This run uses the IHP SG13G2 PDK with a modified .lib file. The gates' delay, capacitance and power values were changed, so the results differ from those of the original IHP SG13G2. The other PDK files (.lef, .gds, wire RC) are unchanged.

==> src/rtl/mult_error_accum.sv <==
// Error-metric accumulator for approximate multiplier characterisation.
// Compares approximate and exact products and reports the sum, maximum and count of errors over a run.
module mult_error_accum #(
    parameter int N_SAMPLES = 256,
    parameter int PROD_W    = 32,
    parameter int ACC_W     = 48,
    parameter int CNT_W     = 16
) (
    input  logic                i_clk,
    input  logic                i_rst,
    input  logic                i_start,
    input  logic                i_valid,
    input  logic [PROD_W-1:0]   i_approx,
    input  logic [PROD_W-1:0]   i_exact,
    output logic                o_ready,
    output logic                o_busy,
    output logic                o_done,
    output logic [ACC_W-1:0]    o_sum_ed,
    output logic [PROD_W:0]     o_max_ed,
    output logic [CNT_W-1:0]    o_err_cnt
);

    typedef enum logic [1:0] {
        IDLE,
        RUN,
        DRAIN
    } state_t;

    localparam logic [CNT_W-1:0] LAST_CNT = CNT_W'(N_SAMPLES);

    state_t             state;
    state_t             state_next;
    logic [CNT_W-1:0]   sample_cnt;
    logic [CNT_W-1:0]   sample_cnt_next;
    logic               drain_cnt;
    logic               drain_cnt_next;
    logic               done_next;
    logic               clear;
    logic               accept;

    logic [PROD_W:0]    diff;
    logic [PROD_W:0]    ed;
    logic               s1_valid;
    logic [PROD_W:0]    s1_ed;
    logic               s1_nz;

    logic [ACC_W:0]     sum_wide;
    logic [ACC_W-1:0]   sum_sat;

    // Control state and the registered done pulse.
    always_ff @(posedge i_clk or posedge i_rst) begin
        if (i_rst) begin
            state      <= IDLE;
            sample_cnt <= '0;
            drain_cnt  <= 1'b0;
            o_done     <= 1'b0;
        end else begin
            state      <= state_next;
            sample_cnt <= sample_cnt_next;
            drain_cnt  <= drain_cnt_next;
            o_done     <= done_next;
        end
    end

    always_comb begin
        state_next      = state;
        sample_cnt_next = sample_cnt;
        drain_cnt_next  = drain_cnt;
        done_next       = 1'b0;
        clear           = 1'b0;
        o_ready         = 1'b0;
        o_busy          = 1'b0;
        case (state)
            IDLE: begin
                if (i_start) begin
                    state_next      = RUN;
                    sample_cnt_next = '0;
                    clear           = 1'b1;
                end
            end
            RUN: begin
                o_ready = 1'b1;
                o_busy  = 1'b1;
                if (i_valid) begin
                    sample_cnt_next = sample_cnt + CNT_W'(1);
                    if (sample_cnt + CNT_W'(1) == LAST_CNT) begin
                        state_next     = DRAIN;
                        drain_cnt_next = 1'b0;
                    end
                end
            end
            DRAIN: begin
                o_busy = 1'b1;
                // Two cycles let the last sample pass S1 and S2 before done.
                if (drain_cnt) begin
                    state_next = IDLE;
                    done_next  = 1'b1;
                end else begin
                    drain_cnt_next = 1'b1;
                end
            end
            default: begin
                state_next = IDLE;
            end
        endcase
    end

    assign accept = i_valid & o_ready;

    // One extra bit keeps the signed difference exact for any operand pair.
    assign diff = {i_approx[PROD_W-1], i_approx} - {i_exact[PROD_W-1], i_exact};
    assign ed   = diff[PROD_W] ? (~diff + (PROD_W+1)'(1)) : diff;

    always_ff @(posedge i_clk or posedge i_rst) begin
        if (i_rst) begin
            s1_valid <= 1'b0;
            s1_ed    <= '0;
            s1_nz    <= 1'b0;
        end else begin
            s1_valid <= accept;
            s1_ed    <= ed;
            s1_nz    <= |diff;
        end
    end

    // Once the sum reaches all-ones it stays there, since ed is never negative.
    assign sum_wide = {1'b0, o_sum_ed} + (ACC_W+1)'(s1_ed);
    assign sum_sat  = sum_wide[ACC_W] ? '1 : sum_wide[ACC_W-1:0];

    always_ff @(posedge i_clk or posedge i_rst) begin
        if (i_rst) begin
            o_sum_ed  <= '0;
            o_max_ed  <= '0;
            o_err_cnt <= '0;
        end else if (clear) begin
            o_sum_ed  <= '0;
            o_max_ed  <= '0;
            o_err_cnt <= '0;
        end else if (s1_valid) begin
            o_sum_ed  <= sum_sat;
            o_err_cnt <= o_err_cnt + CNT_W'(s1_nz);
            if (s1_ed > o_max_ed) begin
                o_max_ed <= s1_ed;
            end
        end
    end

endmodule
==> config.mk <==
export PLATFORM = ihp-sg13g2
export DESIGN_NAME = mult_error_accum
export DESIGN_NICKNAME = d
export VERILOG_FILES = /design/src/rtl/mult_error_accum.sv
export SDC_FILE = /design/constraint.sdc
export NUM_CORES = 1
export LEC_CHECK = 0
export BUFFER_PORTS_ARGS = -buffer_cell sg13g2_buf_2
export CAP_MARGIN = 20
export CORE_MARGIN = 20
export CORE_UTILIZATION = 30
export CTS_CLUSTER_DIAMETER = 50
export DETAILED_ROUTE_END_ITERATION = 10
export LIB_FILES = /design/modified/sg13g2_stdcell_typ_1p20V_25C.lib
export PLACE_DENSITY_LB_ADDON = 0.05
export RECOVER_POWER = 25
export SYNTH_ARGS = -nofsm -noshare
export SYNTH_HDL_FRONTEND = slang
export SYNTH_SLANG_ARGS = --single-unit
==> constraint.sdc <==
create_clock -name i_clk -period 4.44 [get_ports i_clk]
set_input_delay 0.888 -clock i_clk [delete_from_list [all_inputs] [get_ports i_clk]]
set_output_delay 0.888 -clock i_clk [all_outputs]
set_load 0.02 [all_outputs]
==> ihp-sg13g2_excerpts/config.mk <==
# From ihp-sg13g2/config.mk (excerpt)
# A value set with ?= is a default, which the design's own settings replace.
export DONT_USE_CELLS += \
sg13g2_lgcp_1 \
sg13g2_sighold \
sg13g2_slgcp_1 \
sg13g2_dfrbp_2
export IO_PLACER_V ?= Metal2
export IO_PLACER_H ?= Metal3
export CORE_MARGIN ?= 17.5
export PLACE_DENSITY ?= 0.65
export MIN_ROUTING_LAYER    ?= Metal2
export MAX_ROUTING_LAYER    ?= Metal5
==> ihp-sg13g2_excerpts/tech.lef <==
# From ihp-sg13g2/lef/sg13g2_tech.lef (excerpt)
LAYER Metal2
  TYPE ROUTING ;
  DIRECTION VERTICAL ;
  PITCH 0.48 ;
  WIDTH 0.20 ;
END Metal2
LAYER Metal3
  TYPE ROUTING ;
  DIRECTION HORIZONTAL ;
  PITCH 0.42 ;
  WIDTH 0.20 ;
END Metal3
LAYER Metal4
  TYPE ROUTING ;
  DIRECTION VERTICAL ;
  PITCH 0.48 ;
  WIDTH 0.20 ;
END Metal4
LAYER Metal5
  TYPE ROUTING ;
  DIRECTION HORIZONTAL ;
  PITCH 0.42 ;
  WIDTH 0.20 ;
END Metal5
# From ihp-sg13g2/lef/sg13g2_stdcell.lef (excerpt)
SITE CoreSite
  CLASS CORE ;
  SIZE 0.48 BY 3.78 ;
END CoreSite
==> ihp-sg13g2_excerpts/setRC.tcl <==
# From ihp-sg13g2/setRC.tcl (excerpt)
# Resistance in kohm and capacitance in pF, per um of wire. Final timing uses extracted values instead.
set_layer_rc -layer Metal2 -resistance 2.53519E-03 -capacitance 1.69121E-04
set_layer_rc -layer Metal3 -resistance 1.54329E-03 -capacitance 1.82832E-04
set_layer_rc -layer Metal4 -resistance 6.31424E-04 -capacitance 1.66454E-04
set_layer_rc -layer Metal5 -resistance 6.84051E-04 -capacitance 8.57431E-05
set_wire_rc -signal -resistance 2.07259E-03 -capacitance 1.73072E-04
set_wire_rc -clock -resistance 2.48603E-03 -capacitance 1.44812E-04
==> ihp-sg13g2_excerpts/modified/cells.lib <==
/* modified .lib (not the original values) */
/* An excerpt, not the whole library; the values are the modified ones that the flow read. It holds,
   for a selection of cell families, the type with the most total area after synthesis of run 1.
   Some cells of the worst setup path after layout of run 1 are included. Delay tables are given for
   some arcs of that path, cut to the rows and columns near its slews and loads. Further tables are
   examples, with their first few index points only. Other cells, attributes and tables are omitted.
   */
/* /design/modified/sg13g2_stdcell_typ_1p20V_25C.lib (modified) */
library (sg13g2_stdcell_typ_1p20V_25C) {
  delay_model : table_lookup;
  capacitive_load_unit (1,pf);
  leakage_power_unit : "1pW";
  time_unit : "1ns";
  voltage_unit : "1V";
  nom_voltage : 1.2;
  power_lut_template (POWER_7x7ds1) {
    variable_1 : input_transition_time;
    variable_2 : total_output_net_capacitance;
  }
  lu_table_template (TIMING_DELAY_7x7ds1) {
    variable_1 : input_net_transition;
    variable_2 : total_output_net_capacitance;
  }
  power_lut_template (passive_POWER_7x1ds1) {
    variable_1 : input_transition_time;
  }
  cell (sg13g2_a21oi_1) {
    area : 9.072;
    cell_leakage_power : 165.992;
    pin (Y) {
      direction : "output";
      function : "!((A1*A2)+B1)";
      timing () {
        related_pin : "A1";
        timing_sense : negative_unate;
        timing_type : combinational;
        cell_rise (TIMING_DELAY_7x7ds1) {
          index_1 ("0.0186, 0.0966");
          index_2 ("0.001, 0.0234");
          values ( \
            "0.027677, 0.105435", \
            "0.0428622, 0.124586" \
          );
        }
      }
    }
    pin (A1) {
      direction : "input";
      capacitance : 0.00277281;
    }
    pin (A2) {
      direction : "input";
      capacitance : 0.00280553;
    }
    pin (B1) {
      direction : "input";
      capacitance : 0.00264803;
    }
  }
  cell (sg13g2_and2_1) {
    area : 9.072;
    cell_leakage_power : 221.552;
    pin (X) {
      direction : "output";
      function : "(A*B)";
    }
    pin (A) {
      direction : "input";
      capacitance : 0.00244086;
    }
    pin (B) {
      direction : "input";
      capacitance : 0.00243468;
    }
  }
  cell (sg13g2_and4_1) {
    area : 14.5152;
    pin (X) {
      direction : "output";
      function : "(A*B*C*D)";
      timing () {
        related_pin : "B";
        timing_sense : positive_unate;
        timing_type : combinational;
        cell_rise (TIMING_DELAY_7x7ds1) {
          index_1 ("0.0186, 0.0966");
          index_2 ("0.001, 0.0234");
          values ( \
            "0.130135, 0.215013", \
            "0.160187, 0.245356" \
          );
        }
      }
    }
    pin (A) {
      direction : "input";
      capacitance : 0.00227498;
    }
    pin (B) {
      direction : "input";
      capacitance : 0.00239596;
    }
    pin (C) {
      direction : "input";
      capacitance : 0.00239154;
    }
    pin (D) {
      direction : "input";
      capacitance : 0.00239918;
    }
  }
  cell (sg13g2_buf_1) {
    area : 7.2576;
    cell_leakage_power : 193.055;
    pin (X) {
      direction : "output";
      function : "A";
      internal_power () {
        related_pin : "A";
        rise_power (POWER_7x7ds1) {
          index_1 ("0.0186, 0.0966, 0.174");
          index_2 ("0.001, 0.0234, 0.039");
          values ( \
            "0.00514298, 0.00551198, 0.0055025", \
            "0.00489874, 0.0052012, 0.00527032", \
            "0.00493294, 0.00515481, 0.00516257" \
          );
        }
      }
    }
    pin (A) {
      direction : "input";
      capacitance : 0.00181071;
    }
  }
  cell (sg13g2_buf_2) {
    area : 9.072;
    pin (X) {
      direction : "output";
      function : "A";
      timing () {
        related_pin : "A";
        timing_sense : positive_unate;
        timing_type : combinational;
        cell_rise (TIMING_DELAY_7x7ds1) {
          index_1 ("0.0186, 0.0966, 0.174");
          index_2 ("0.001, 0.0468");
          values ( \
            "0.0476581, 0.107272", \
            "0.0794821, 0.140015", \
            "0.100073, 0.161865" \
          );
        }
      }
    }
    pin (A) {
      direction : "input";
      capacitance : 0.00209541;
    }
  }
  cell (sg13g2_dfrbpq_1) {
    area : 48.9888;
    cell_leakage_power : 673.881;
    pin (Q) {
      direction : "output";
      function : "IQ";
      timing () {
        related_pin : "CLK";
        timing_sense : non_unate;
        timing_type : rising_edge;
        cell_rise (TIMING_DELAY_7x7ds1) {
          index_1 ("0.0186, 0.0966, 0.174");
          index_2 ("0.001, 0.0234, 0.039");
          values ( \
            "0.0922241, 0.130718, 0.156274", \
            "0.114391, 0.153224, 0.178849", \
            "0.129536, 0.168297, 0.193916" \
          );
        }
      }
    }
    pin (CLK) {
      direction : "input";
      capacitance : 0.00196647;
      internal_power () {
        rise_power (passive_POWER_7x1ds1) {
          index_1 ("0.0186, 0.0966, 0.174");
          values ( \
            "0.0131457, 0.012686, 0.0127174" \
          );
        }
      }
    }
    pin (D) {
      direction : "input";
      capacitance : 0.00100793;
    }
    pin (RESET_B) {
      direction : "input";
      capacitance : 0.00361153;
    }
    ff (IQ,IQN) {
      clear : "RESET_B'";
      clocked_on : "CLK";
      next_state : "D";
    }
  }
  cell (sg13g2_inv_1) {
    area : 5.4432;
    cell_leakage_power : 143.017;
    pin (Y) {
      direction : "output";
      function : "!(A)";
      timing () {
        related_pin : "A";
        timing_sense : negative_unate;
        timing_type : combinational;
        cell_rise (TIMING_DELAY_7x7ds1) {
          index_1 ("0.0186, 0.0966");
          index_2 ("0.001, 0.0234");
          values ( \
            "0.0172743, 0.0713134", \
            "0.0334601, 0.106998" \
          );
        }
      }
    }
    pin (A) {
      direction : "input";
      capacitance : 0.00312552;
    }
  }
  cell (sg13g2_mux2_1) {
    area : 18.144;
    cell_leakage_power : 507.458;
    pin (X) {
      direction : "output";
      function : "(!S*A0)+(S*A1)";
      timing () {
        related_pin : "A0";
        timing_sense : positive_unate;
        timing_type : combinational;
        cell_rise (TIMING_DELAY_7x7ds1) {
          index_1 ("0.0186, 0.0966, 0.174");
          index_2 ("0.001, 0.0234");
          values ( \
            "0.0614324, 0.116346", \
            "0.0890472, 0.144219", \
            "0.107839, 0.163705" \
          );
        }
      }
    }
    pin (A0) {
      direction : "input";
      capacitance : 0.00241908;
    }
    pin (A1) {
      direction : "input";
      capacitance : 0.00250961;
    }
    pin (S) {
      direction : "input";
      capacitance : 0.00439377;
    }
  }
  cell (sg13g2_nand2_1) {
    area : 7.2576;
    pin (Y) {
      direction : "output";
      function : "!(A*B)";
      timing () {
        related_pin : "B";
        timing_sense : negative_unate;
        timing_type : combinational;
        cell_fall (TIMING_DELAY_7x7ds1) {
          index_1 ("0.0186, 0.0966");
          index_2 ("0.0234, 0.039");
          values ( \
            "0.116639, 0.174592", \
            "0.150205, 0.20887" \
          );
        }
      }
    }
    pin (A) {
      direction : "input";
      capacitance : 0.00274163;
    }
    pin (B) {
      direction : "input";
      capacitance : 0.00282921;
    }
  }
  cell (sg13g2_nand3_1) {
    area : 9.072;
    cell_leakage_power : 184.832;
    pin (Y) {
      direction : "output";
      function : "!(A*B*C)";
      internal_power () {
        related_pin : "C";
        rise_power (POWER_7x7ds1) {
          index_1 ("0.0186, 0.0966, 0.174");
          index_2 ("0.001, 0.0234");
          values ( \
            "0.00253792, 0.00255079", \
            "0.00230882, 0.00243565", \
            "0.00237344, 0.00237478" \
          );
        }
      }
    }
    pin (A) {
      direction : "input";
      capacitance : 0.00273578;
    }
    pin (B) {
      direction : "input";
      capacitance : 0.00285902;
    }
    pin (C) {
      direction : "input";
      capacitance : 0.00283021;
    }
  }
  cell (sg13g2_nor2_1) {
    area : 7.2576;
    cell_leakage_power : 99.5082;
    pin (Y) {
      direction : "output";
      function : "!(A+B)";
    }
    pin (A) {
      direction : "input";
      capacitance : 0.0022197;
    }
    pin (B) {
      direction : "input";
      capacitance : 0.00213091;
    }
  }
  cell (sg13g2_nor3_2) {
    area : 16.3296;
    pin (Y) {
      direction : "output";
      function : "!(A+B+C)";
      timing () {
        related_pin : "B";
        timing_sense : negative_unate;
        timing_type : combinational;
        cell_rise (TIMING_DELAY_7x7ds1) {
          index_1 ("0.174, 0.3294, 0.6408");
          index_2 ("0.001, 0.0468");
          values ( \
            "0.118338, 0.370129", \
            "0.138871, 0.427131", \
            "0.164688, 0.523347" \
          );
        }
      }
    }
    pin (A) {
      direction : "input";
      capacitance : 0.00420457;
    }
    pin (B) {
      direction : "input";
      capacitance : 0.00419881;
    }
    pin (C) {
      direction : "input";
      capacitance : 0.00406745;
    }
  }
  cell (sg13g2_o21ai_1) {
    area : 9.072;
    cell_leakage_power : 226.686;
    pin (Y) {
      direction : "output";
      function : "!((A1+A2)*B1)";
      timing () {
        related_pin : "A1";
        timing_sense : negative_unate;
        timing_type : combinational;
        cell_rise (TIMING_DELAY_7x7ds1) {
          index_1 ("0.0186, 0.0966, 0.174");
          index_2 ("0.001, 0.0234, 0.039");
          values ( \
            "0.0574837, 0.192319, 0.284646", \
            "0.0819995, 0.220188, 0.312758", \
            "0.0979402, 0.244038, 0.336947" \
          );
        }
      }
    }
    pin (A1) {
      direction : "input";
      capacitance : 0.00333783;
    }
    pin (A2) {
      direction : "input";
      capacitance : 0.00330719;
    }
    pin (B1) {
      direction : "input";
      capacitance : 0.00317753;
    }
  }
  cell (sg13g2_or2_1) {
    area : 9.072;
    cell_leakage_power : 174.64;
    pin (X) {
      direction : "output";
      function : "(A+B)";
      timing () {
        related_pin : "A";
        timing_sense : positive_unate;
        timing_type : combinational;
        cell_rise (TIMING_DELAY_7x7ds1) {
          index_1 ("0.0186, 0.0966, 0.174");
          index_2 ("0.001, 0.0234, 0.039");
          values ( \
            "0.052421, 0.113777, 0.15417", \
            "0.0869833, 0.148826, 0.189268", \
            "0.109272, 0.171924, 0.212327" \
          );
        }
      }
    }
    pin (A) {
      direction : "input";
      capacitance : 0.00192563;
    }
    pin (B) {
      direction : "input";
      capacitance : 0.00179175;
    }
  }
  cell (sg13g2_tielo) {
    area : 7.2576;
    cell_leakage_power : 129.001;
    pin (L_LO) {
      direction : "output";
      function : "0";
    }
  }
  cell (sg13g2_xnor2_1) {
    area : 14.5152;
    cell_leakage_power : 239.563;
    pin (Y) {
      direction : "output";
      function : "!(A^B)";
      timing () {
        related_pin : "A";
        timing_sense : non_unate;
        timing_type : combinational;
        cell_rise (TIMING_DELAY_7x7ds1) {
          index_1 ("0.0186, 0.0966, 0.174");
          index_2 ("0.001, 0.0234, 0.039");
          values ( \
            "0.0511323, 0.17523, 0.259766", \
            "0.0770215, 0.205468, 0.290346", \
            "0.0931044, 0.231585, 0.317196" \
          );
        }
      }
    }
    pin (A) {
      direction : "input";
      capacitance : 0.00455365;
    }
    pin (B) {
      direction : "input";
      capacitance : 0.00412153;
    }
  }
}
The following results are with the modified .lib, not the original.
After elaboration in Yosys (flattened, before gate mapping)
Cells that the tools add are included.
Storage, ports and cells
  bits in registers: 152
  input bits: 68
  output and inout port bits: 100
  word-level logic and storage cells: 62
Operators by class
  add/subtract/negate cells: 5
  $lt $le $gt $ge: 1
  equality and inequality tests: 7
  muxes and demuxes: 26
  bitwise operators: 2
  reduce and logical (&&, ||, !) cells: 11
Operator list (number)
  $mux W48: 3
  $mux W33: 4
  $mux W16: 4
  $add A48 B33 Y49: 1
  $add A33 B1 Y33 const B: 1
  $gt A33 B33 Y1: 1
  $not A33 Y33: 1
  $reduce_or A33 Y1: 1
  $sub A32 B32 Y33: 1
  $pmux W16 S2: 1
  $add A16 B1 Y16: 1
  $add A16 B1 Y16 const B: 1
  $eq A16 B9 Y1 const B: 1
  $mux W1: 8
  $mux W2: 4
  $ne A2 B2 Y1 const B: 4
  $reduce_bool A2 Y1: 4
  $pmux W2 S3: 1
  $reduce_and A3 Y1: 2
  $reduce_and A4 Y1: 1
  $eq A2 B1 Y1 const B: 1
  $eq A2 B2 Y1 const B: 1
  $logic_not A2 Y1: 1
  $pmux W1 S2: 1
  3 further kinds: 3

Depth between registers and ports, before layout
Gate-level depths: netlist of run 1.
  depth in word-level cells: 5
  mapped depth: 20
  gate-level depth less buffers: 12

Least setup slack after synthesis of run 1
Ideal clock, no wire load.
  path kind: input -> register
  from: in i_exact[9]
  to: reg s1_ed[30]
  library setup time: 0.071 ns
  arrival time: 2.741 ns
  data required time: 4.369 ns
  setup slack: 1.628 ns
  cell stages on the path: 19
  path buffers: 7
  path through: buf_8 -> xnor2_1 -> buf_2 -> and4_1 -> and4_1 -> buf_2 -> nand2_1 -> buf_4 -> and3_1 -> nor4_2 -> and4_1 -> buf_8 -> and4_1 -> buf_8 -> nand4_1 -> buf_4 -> nor3_2 -> nor2_2 -> xnor2_1
Between the ends
  cells in the longest elaborated chain, start to end: 4
RTL lines
  start: declaration: RTL line 14  | input logic [PROD_W-1:0] i_exact,
  $sub A32 B32 Y33 (*): RTL line 111  | assign diff = {i_approx[PROD_W-1], i_approx} - {i_exact[PROD_W-1], i_exact};
  $not A33 Y33: RTL line 112  | assign ed = diff[PROD_W] ? (~diff + (PROD_W+1)'(1)) : diff;
  $add A33 B1 Y33: RTL line 112
  $mux W33 (*): RTL line 112
  via ed[30]: RTL line 42  | logic [PROD_W:0] ed;
  end signal: assignment: RTL line 117  | s1_ed <= '0;
  end signal: assignment: RTL line 121  | s1_ed <= ed;
  end: declaration: RTL line 44  | logic [PROD_W:0] s1_ed;
Mark *: on every way through the listed nets, which the timed path passes. The rest lies on a longest branch.
A chain may end at the register's enable or synchronous reset.

Final worst setup path of run 1
Same ends and word-level chain as after synthesis.

The excerpt's cells in the synthesized netlist of run 1
Instances and area
  dfrbpq_1: number 150, area 7348.3 sq um
  buf_1: number 250, area 1814.4 sq um
  nand3_1: number 173, area 1569.5 sq um
  o21ai_1: number 137, area 1242.9 sq um
  xnor2_1: number 83, area 1204.8 sq um
  a21oi_1: number 113, area 1025.1 sq um
  nor2_1: number 138, area 1001.5 sq um
  nand2_1: number 127, area 921.7 sq um
  mux2_1: number 36, area 653.2 sq um
  and2_1: number 64, area 580.6 sq um
  inv_1: number 104, area 566.1 sq um
  or2_1: number 52, area 471.7 sq um
  buf_2: number 26, area 235.9 sq um
  and4_1: number 13, area 188.7 sq um
  nor3_2: number 1, area 16.3 sq um
  tielo: number 1, area 7.3 sq um
  types not in the excerpt (26): number 493, area 5964.6 sq um
  all cells: number 1961, area 24812.6 sq um

Cell delays on the worst setup path of the routed design of run 1
With extracted wires. A load is pins plus wire; the timer also models wire resistance, so a delay can differ from the table's value at that load.
Start of the path
  path kind: input -> register
  arrival at the input port: 0.8880 ns
Arcs
  buf_2: arc A -> X, edge in and out rise -> rise, wire delay to the input 0.0000 ns, input slew 0.0001 ns, load 0.0149 pF, arc delay 0.0581 ns
  xnor2_1: arc A -> Y, edge in and out rise -> rise, wire delay to the input 0.0002 ns, input slew 0.0340 ns, load 0.0216 pF, arc delay 0.1712 ns
  and4_1: arc D -> X, edge in and out rise -> rise, wire delay to the input 0.0002 ns, input slew 0.1893 ns, load 0.0042 pF, arc delay 0.2074 ns
  and4_1: arc D -> X, edge in and out rise -> rise, wire delay to the input 0.0000 ns, input slew 0.0448 ns, load 0.0163 pF, arc delay 0.2098 ns
  nand2_1: arc B -> Y, edge in and out rise -> fall, wire delay to the input 0.0002 ns, input slew 0.0915 ns, load 0.0367 pF, arc delay 0.1975 ns
  and3_1: arc A -> X, edge in and out fall -> fall, wire delay to the input 0.0004 ns, input slew 0.1982 ns, load 0.0056 pF, arc delay 0.1374 ns
  nor4_2: arc B -> Y, edge in and out fall -> rise, wire delay to the input 0.0000 ns, input slew 0.0343 ns, load 0.0134 pF, arc delay 0.2120 ns
  and4_1: arc A -> X, edge in and out rise -> rise, wire delay to the input 0.0001 ns, input slew 0.1946 ns, load 0.0169 pF, arc delay 0.2381 ns
  and4_1: arc B -> X, edge in and out rise -> rise, wire delay to the input 0.0003 ns, input slew 0.0960 ns, load 0.0193 pF, arc delay 0.2293 ns
  nand4_1: arc D -> Y, edge in and out rise -> fall, wire delay to the input 0.0003 ns, input slew 0.1042 ns, load 0.0281 pF, arc delay 0.2994 ns
  nor3_2: arc B -> Y, edge in and out fall -> rise, wire delay to the input 0.0007 ns, input slew 0.3035 ns, load 0.0146 pF, arc delay 0.2189 ns
  nor2_2: arc A -> Y, edge in and out rise -> fall, wire delay to the input 0.0001 ns, input slew 0.1716 ns, load 0.0067 pF, arc delay 0.0878 ns
  xnor2_1: arc A -> Y, edge in and out fall -> fall, wire delay to the input 0.0001 ns, input slew 0.0554 ns, load 0.0021 pF, arc delay 0.0872 ns
End of the path
  arrival time: 3.2449 ns
  data required time: 4.5908 ns
  setup slack: 1.3459 ns

The following results are with the modified .lib, not the original.
==> results of run 1 <==
[cell type report]
type                            instances  share of cell area
Clock buffer                           59              0.0862
Inverter                              104              0.0211
Multi-Input combinational cell       1407               0.532
Sequential cell                       150               0.274
Tie cell                                1            0.000270
Timing Repair Buffer                  288              0.0867
[synth_stat cells (3+ instances only)]
cell type,count
nor4_2,5
or4_1,3
o21ai_1,137
buf_16,3
nand3_1,173
nand2b_1,59
a22oi_1,31
buf_4,6
nor4_1,19
and4_2,3
nand4_1,22
buf_2,26
nand2_1,127
nor2b_2,5
nand2b_2,4
dfrbpq_1,150
or2_1,52
nand3b_1,4
inv_1,104
buf_1,250
a21oi_1,113
xnor2_1,83
and4_1,13
mux2_1,36
or3_1,8
xor2_1,54
a21o_1,24
nor2b_1,58
buf_8,14
nand2_2,3
and2_1,64
nor2_1,138
and3_1,23
nor3_1,81
mux2_2,5
a221oi_1,54
[sequential cells by signal (all words and copies together), names as in the netlist]
signal / cells
o_err_cnt: 16
s1_valid: 1
s1_ed: 32
drain_cnt: 1
state: 2
o_done: 1
sample_cnt: 16
o_sum_ed: 48
s1_nz: 1
o_max_ed: 32
[cell families (layout without fill, tap and decap cells)]
kind of cell	count (synthesis)	in the layout	share of synthesized area
multiplexers	41	41	0.0303
AND/OR/NAND/NOR	870	870	0.316
buffers and inverters	403	451	0.128
AO/OA/AOI/OAI	359	359	0.149
flip-flops	150	150	0.296
other	1	1	0.000292
XOR/XNOR	137	137	0.0801
[power groups by stage]
stage | Sequential (W) | Combinational (W) | Clock (W)
floorplan | 0.00312 | 0.00231 | 0
global placement | 0.00326 | 0.00285 | 0
detailed placement | 0.00326 | 0.00288 | 0
CTS | 0.00325 | 0.00289 | 0.00199
global route | 0.00331 | 0.00316 | 0.00206
finish | 0.00323 | 0.00283 | 0.00197
[stage by stage]
stage	utilization	instances	setup WS [ps]	hold WS, ps
3_5_place_dp	0.302	1950	1080	164
5_1_grt	0.330	2009	1110	174
6_report	0.330	2009	1350	165
2_1_floorplan	-	1961	1630	167
4_1_cts	0.331	2009	1330	162
3_3_place_gp	0.302	1950	1170	163
[worst register-to-register path: cells and delay by family (launching register included)]
kind,cells,stage delay [ps]
simple gates,10,1830
buf+inv,2,310
flops,1,130
[metal layers]
metal | up-vias | GRT usage | share of wire
Metal2 | 5843 | 0.164 | 0.51
Metal3 | 106 | 0.121 | 0.48
Metal5 | - | 0 | 0
Metal4 | 0 | 0 | 0.0092
Metal1 | 6740 | - | -
[path summary, 6_finish.rpt]
check | from | endpoint | slack [ps]
setup reg to reg | o_sum_ed[41] | o_sum_ed[9] | 2100
hold / removal | state[0] | drain_cnt | 160
max in group asynchronous | i_rst | o_max_ed[25] | 2620
min in group asynchronous | i_rst | o_err_cnt[15] | 890
setup / recovery | i_exact[9] | s1_ed[30] | 1350
hold reg to reg | state[0] | drain_cnt | 160
==> impl_metrics.tcl, run 1 <==
set metrics [dict create \
    die_y_um 328 \
    critPathSlowestCell "nand4_1" \
    first_global_vias 13100 \
    ys_ff_latch 150 \
    path_cells "buf_2 > xnor2_1 > and4_1 > and4_1 > nand2_1 > and3_1 > nor4_2 > and4_1 > and4_1 > nand4_1 > nor3_2 > nor2_2 > xnor2_1" \
    syn_avg_cell_area_um2 12.7 \
    drv_cap 0 \
    io_buffers 166 \
    grt_max_degree 17 \
    ys_types 42 \
    core_um2 81400 \
    cts_tree "built" \
    synthesis.nets 2029 \
    cp_max_fo 8 \
    routed-wl-metal4_um 533 \
    rsz0062_at_grt "no" \
    drt_wl_total_um 57700 \
    most-common-layout-cells "nand3_1 (173), buf_1 (157), dfrbpq_1 (150), buf_2 (141), nor2_1 (138)" \
    skew_ps 22.2 \
    drc 0 \
    status "finished, violations left" \
    wl_metal3_um 27500 \
    cts_setup_buffers 0 \
    violations "fanout limit" \
    fin_tns_setup_ps 0 \
    fmax_mhz 323 \
    post-route-min-period_ps 3090 \
    die_x_um 328 \
    drtAntennaViolNets 0 \
    total_power_w 0.00803 \
    p_seq_frac 0.402 \
    cp_top_family "simple AND/OR/NAND/NOR gates" \
    area.sequential_um2 7350 \
    io_pins 168 \
    path_buf_inv 1 \
    antenna_found_initial 0 \
    max-slew-margin-rel 0.733 \
    required_ps 4590 \
    postSynthCellCount 1961 \
    drv_fanout 1 \
    syn_area_um2 24800 \
    track_usage 0.0701 \
    nets 2069 \
    first_pass_iters 4 \
    synth_top_area_frac 0.296 \
    leakagePower_nw 7650 \
    worstSkewPairLatency_ps 240 \
    post-dp-hpwl_um 47100 \
    worstPathArrival_ps 3240 \
    grt_pass1_wl_um 89200 \
    gp_congestion 0.504 \
    peakVddDrop_mv 4.37 \
    worstHoldPathCells 1 \
    metal2_length_um 29700 \
    synth_warnings 1 \
    p_per_area_nw_per_um2 299 \
    finalCritPeriodShare 0.697 \
    drt-wirelength-per-cell_um 28.7 \
    final_cell_area_um2 26900 \
    syn_to_final_growth_pct 8.21 \
    yosys-top-cells-area "dfrbpq_1 (30%), buf_1 (7.3%), nand3_1 (6.3%)" \
    clock_power_share 0.245 \
    power_frac_comb 0.353 \
    cp_common_cell "and4_1" \
    first_iter_violations 554 \
    hp-class "reg2reg" \
    cts.repair.resized 0 \
    drive_gt1_frac 0.110 \
    cts-buffers-inserted 49 \
    viasPerCell 6.32 \
    slew_violations 0 \
    h-tree-depth 5 \
    path_clk_slew_ps 20 \
    root_buffer "buf_16" \
    final_hold_viol_count 0 \
    switchingPower_w 0.00226 \
    row_count 75 \
    slowest_delay_ps 300 \
    rr_worst_depth 12 \
    finalSetupViolCount 0 \
    diodes 0 \
    swShare 0.282 \
    critical_path.endpoint_type "flop" \
    layout_commonest_cell "nand3_1" \
    dieArea_um2 107000 \
    cp-start-kind "input pin" \
    clockBufferDepth 3 \
    num_vias 12700 \
    criticalPathCategory "in2reg" \
    worst_slew_pin_slew_ps 670 \
    synth_top_area_cell "dfrbpq_1" \
    num-fill-cells 5489 \
    ys_seq_area_frac 0.296 \
    ys.flop_type "dfrbpq_1" \
    well_tap_count 0 \
    place_area_um2 24600 \
    cts_hold_buf 0 \
    start_util 0.305 \
    grt_overflow 0 \
    multi_input_area_um2 14300 \
    cts_num_sinks 150 \
    crit_cells 13 \
    cell_internal_pwr_w 0.00576 \
]
No activity file was read; power rests on OpenSTA's default activity.
==> run 2, diff against run 1 <==
==> constraint.sdc (replaced) <==
create_clock -name i_clk -period 2.7 [get_ports i_clk]
set_input_delay 0.54 -clock i_clk [delete_from_list [all_inputs] [get_ports i_clk]]
set_output_delay 0.54 -clock i_clk [all_outputs]
set_load 0.02 [all_outputs]
The following results are with the modified .lib, not the original.
==> run 2 against run 1 <==
  * The flow still finishes with violations (fanout limit)
  * Clock power grew 64%
  * Total power rose by 65%
  * Register-to-register slack worse by 1500 ps
  * Non-clock buffer count up 22
  * Cell count rose by 1.1%
  * Flip-flop and latch count did not move
  * Die area is the same
  * Via count fell by 0.39%
  * Design area rose by 0.79%
  * Sequential power rose by 65%
  * Routed wire length hardly changed
  * Critical path depth increased by 2
  * Critical path type unchanged
  * Largest cell class unchanged
==> impl_metrics.tcl, run 2 (synthesis gave the netlist of run 1 again) <==
set metrics [dict create \
    worst_slew_pin_slew_ps 432 \
    layout_setup_ws_ps 337 \
    syn_to_final_growth_pct 9.07 \
    cp-start-kind "input pin" \
    criticalPathCategory "in2reg" \
    drv_cap 0 \
    status "finished, violations left" \
    drc 0 \
    r2r_end "o_sum_ed[46]" \
    violations "fanout limit" \
    finalSetupViolCount 0 \
    cts-buffers-inserted 49 \
    largest_register_ffs 48 \
    layout_commonest_cell "nand3_1" \
    worstHoldPathCells 1 \
    finalCritPeriodShare 0.875 \
    reg2reg_slack_ps 600 \
    drtAntennaViolNets 0 \
    io_pins 168 \
    die_x_um 328 \
    peakVddDrop_mv 8.54 \
    h-tree-depth 5 \
    rsz0062_at_grt "no" \
    gp_congestion 0.505 \
    fin_tns_setup_ps 0 \
    first_pass_iters 4 \
    num-fill-cells 5486 \
    post-dp-hpwl_um 47300 \
    first_global_vias 13200 \
    cts.repair.resized 0 \
    start_util 0.305 \
    row_count 75 \
    grt_pass1_wl_um 89400 \
    p_per_area_nw_per_um2 489 \
    cts_tree "built" \
    top_regs "o_sum_ed (48), o_max_ed (32), s1_ed (32)" \
    finalCoreUtilization 0.333 \
    die_y_um 328 \
    required_ps 2850 \
    nets 2091 \
    skew_ps 5.03 \
    reg2reg_from "s1_ed[5]" \
    largest-register "o_sum_ed" \
    clockBufferDepth 3 \
    core_um2 81400 \
    slew_violations 0 \
    num_vias 12600 \
    hp-class "reg2reg" \
    worstSkewPairLatency_ps 230 \
    dieArea_um2 107000 \
    total_power_w 0.0132 \
    track_usage 0.0702 \
    max-slew-margin-rel 0.828 \
    root_buffer "buf_16" \
    grt_max_degree 17 \
    final_hold_viol_count 0 \
    drt-wirelength-per-cell_um 28.4 \
    pre_cts_ws_ps 75.0 \
    post-route-min-period_ps 2360 \
    grt_overflow 0 \
    path_clk_slew_ps 20 \
    fmax_mhz 423 \
    place_area_um2 24800 \
    first_iter_violations 557 \
    worstPathArrival_ps 2520 \
    viasPerCell 6.22 \
    cts_num_sinks 150 \
    cp_max_fo 7 \
    diodes 0 \
    holdPathEnd "drain_cnt" \
    cts_setup_buffers 0 \
    most-common-layout-cells "nand3_1 (173), buf_2 (172), dfrbpq_1 (150), buf_1 (148), nor2_1 (138)" \
    leakagePower_nw 7620 \
    io_buffers 166 \
    cts_hold_buf 0 \
    well_tap_count 0 \
    drv_fanout 1 \
    drive_gt1_frac 0.124 \
    final_cell_area_um2 27100 \
    antenna_found_initial 0 \
    rr_worst_depth 14 \
    critical_path.endpoint_type "flop" \
    drt_wl_total_um 57700 \
    worstHoldStart "state[0]" \
]
-- run 2: worst max-delay path, cell delays in order --
cell and delay, ps:
buf_2 60, buf_1 80, nor3_1 120, a221oi_1 50, o21ai_1 200, buf_1 170
a21oi_1 50, nor4_2 260, xnor2_1 190, and4_1 250, nand4_1 110, buf_1 120
nor3_2 160, nor2_2 80, xnor2_1 80
-- run 2: where the power goes --
part	switching, W	internal (W)
logic	0.00228	0.00240
registers	0.000649	0.00467
clock network	0.000799	0.00243
total	0.00373	0.00950
-- run 2: how the worst max path moves through the flow --
stage                endpoint        start  slack (ps)
floorplan           s1_ed[30]   i_exact[9]         240
global placement    s1_ed[30]  i_approx[0]          60
detailed placement  s1_ed[30]  i_approx[0]          70
CTS                 s1_ed[30]  i_approx[0]         330
global route        s1_ed[30]  i_approx[5]         140
finish              s1_ed[30]  i_approx[7]         340
-- run 2: per-stage QoR --
| step | hold WS, ps | std cells |
|---|---|---|
| final | 171 | 2031 |
| after detailed placement | 167 | 1972 |
| after CTS | 170 | 2031 |
| after floorplan | 167 | 1961 |
| after global routing | 180 | 2031 |
| after global placement | 165 | 1972 |
-- run 2: metal layers --
layer / GRT usage / wire (µm)
Metal5: 0 / 0
Metal4: 0 / 604
Metal3: 0.122 / 27300
Metal2: 0.163 / 29700
-- run 2: final cells by class --
type | instances | area [µm²] | share of cell area
Inverter | 104 | 566 | 0.0209
Tie cell | 1 | 7.26 | 0.000268
Multi-Input combinational cell | 1407 | 14300 | 0.528
Sequential cell | 150 | 7350 | 0.272
Timing Repair Buffer | 310 | 2540 | 0.0940
Clock buffer | 59 | 2310 | 0.0855
==> run 3, diff against run 2 <==
--- a/config.mk
+++ b/config.mk
@@ -12,6 +12,7 @@
 export CTS_CLUSTER_DIAMETER = 50
 export DETAILED_ROUTE_END_ITERATION = 10
 export LIB_FILES = /design/modified/sg13g2_stdcell_typ_1p20V_25C.lib
+export MAX_ROUTING_LAYER = Metal4
 export PLACE_DENSITY_LB_ADDON = 0.05
 export RECOVER_POWER = 25
 export SYNTH_ARGS = -nofsm -noshare
The following results are with the modified .lib, not the original.
==> run 3 against run 2 <==
  * Non-clock buffer count stayed put
  * Critical path depth stayed put
  * Register-to-register slack worse by 20 ps
  * Critical path type unchanged
  * Via count is 0.40% higher
  * First-iteration DRC count is 2.2% lower
  * Total power hardly changed
  * Core utilization stayed put
  * Clock power hardly changed
  * The flow still finishes with violations (fanout limit)
  * Design area stayed put
==> impl_metrics.tcl, run 3 (synthesis gave the netlist of run 1 again) <==
set metrics [dict create \
    final_cells 2031 \
    top_regs "o_sum_ed (48), o_max_ed (32), s1_ed (32)" \
    required_ps 2850 \
    drv_fanout 1 \
    reg2reg_slack_ps 580 \
    cell_internal_pwr_w 0.00950 \
    final_hold_viol_count 0 \
    die_x_um 328 \
    criticalPathCategory "in2reg" \
    io_pins 168 \
    drtAntennaViolNets 0 \
    hp-class "reg2reg" \
    globalRoutemetal3Util 0.122 \
    finalSetupViolCount 0 \
    placed_cells 1972 \
    skew_ps 5.25 \
    post-dp-hpwl_um 47300 \
    io_buffers 166 \
    cts_tree "built" \
    num_vias 12700 \
    diodes 0 \
    die_y_um 328 \
    drt_wl_total_um 57500 \
    most-common-layout-cells "nand3_1 (173), buf_2 (172), dfrbpq_1 (150), buf_1 (148), nor2_1 (138)" \
    first_iter_violations 545 \
    multi_input_area_um2 14300 \
    layout_commonest_cell "nand3_1" \
    cts-buffers-inserted 49 \
    power_frac_comb 0.354 \
    rsz0062_at_grt "no" \
    cts_num_sinks 150 \
    h-tree-depth 5 \
    peakVddDrop_mv 8.58 \
    syn_to_final_growth_pct 9.07 \
    dieArea_um2 107000 \
    use_metal4 0 \
    cp_max_fo 7 \
    cts.repair.resized 0 \
    antenna_found_initial 0 \
    worst_slew_pin_slew_ps 438 \
    grt_pass1_wl_um 89500 \
    p_per_area_nw_per_um2 489 \
    violations "fanout limit" \
    drc 0 \
    viasPerCell 6.25 \
    cp-start-kind "input pin" \
    finalCritPeriodShare 0.874 \
    switchingPower_w 0.00373 \
    max-slew-margin-rel 0.825 \
    crit_path_end "s1_ed[30]" \
    fin_tns_setup_ps 0 \
    slew_violations 0 \
    swShare 0.282 \
    path_clk_slew_ps 20 \
    core_um2 81400 \
    critical_path.endpoint_type "flop" \
    worstHoldStart "state[0]" \
    p_seq_frac 0.402 \
    clock_power_share 0.245 \
    leakagePower_nw 7620 \
    nets 2091 \
    first_global_vias 13300 \
    busiest_layer "Metal2" \
    grt_max_degree 17 \
    worstPathArrival_ps 2510 \
    num-fill-cells 5486 \
    largest-register "o_sum_ed" \
    drive_gt1_frac 0.124 \
    gp_congestion 0.625 \
    r2r_end "o_sum_ed[46]" \
    root_buffer "buf_16" \
    track_usage 0.0970 \
    drv_cap 0 \
    reg2reg_from "s1_ed[5]" \
    cts_hold_buf 0 \
    fmax_mhz 424 \
    post-route-min-period_ps 2360 \
    cts_setup_buffers 0 \
    drt-wirelength-per-cell_um 28.3 \
    first_pass_iters 4 \
    row_count 75 \
    clockBufferDepth 3 \
    status "finished, violations left" \
    area.sequential_um2 7350 \
    well_tap_count 0 \
    worstSkewPairLatency_ps 230 \
    start_util 0.305 \
    crit_start "i_approx[7]" \
    largest_register_ffs 48 \
    rr_worst_depth 14 \
    metal2_usage 0.163 \
    grt_overflow 0 \
]
## run 3: cell counts in the layout (fill, tap and decap cells not counted)
Identical to the previous run, type by type.
## run 3: critical path, cell delays in order
cell	delay, ps
buf_2	60
buf_1	80
nor3_1	120
a221oi_1	50
o21ai_1	220
buf_1	170
a21oi_1	50
nor4_2	250
xnor2_1	180
and4_1	240
nand4_1	110
buf_1	120
nor3_2	150
nor2_2	80
xnor2_1	80
## run 3: cell type report
class | instances | share of cell area
clock buffer | 59 | 0.0855
inverter | 104 | 0.0209
multi-input combinational | 1407 | 0.528
sequential | 150 | 0.272
tie | 1 | 0.000268
timing repair buffer | 310 | 0.0940
## run 3: power groups by stage
stage / clock [W] / sequential (W) / combinational, W
floorplan: 0 / 0.00513 / 0.00380
global placement: 0 / 0.00536 / 0.00470
detailed placement: 0 / 0.00537 / 0.00474
CTS: 0.00327 / 0.00535 / 0.00475
global route: 0.00337 / 0.00545 / 0.00524
finish: 0.00324 / 0.00532 / 0.00468
## run 3: worst min path at each step
stage / to / slack, ps / depth (start not counted)
finish: drain_cnt / 170 / 1
floorplan: state[1] / 170 / 1
global route: drain_cnt / 180 / 1
CTS: drain_cnt / 170 / 1
global placement: drain_cnt / 170 / 1
detailed placement: drain_cnt / 170 / 1
## run 3: per-stage QoR
step / hold slack, ps / utilization / area [µm²] / power, W / worst slack [ps]
2_1_floorplan: 167 / - / 24800 / 0.00893 / 236
3_3_place_gp: 165 / 0.304 / 24800 / 0.0101 / 63.8
3_5_place_dp: 167 / 0.304 / 24800 / 0.0101 / 75.0
4_1_cts: 170 / 0.333 / 27100 / 0.0134 / 330
5_1_grt: 180 / 0.333 / 27100 / 0.0141 / 137
6_report: 171 / 0.333 / 27100 / 0.0132 / 340
## run 3: per-layer routing
| layer | part of all wire | wire length [µm] |
|---|---|---|
| Metal2 | 0.51 | 29500 |
| Metal3 | 0.48 | 27400 |
| Metal4 | 0.011 | 626 |
| Metal5 | 0 | 0 |
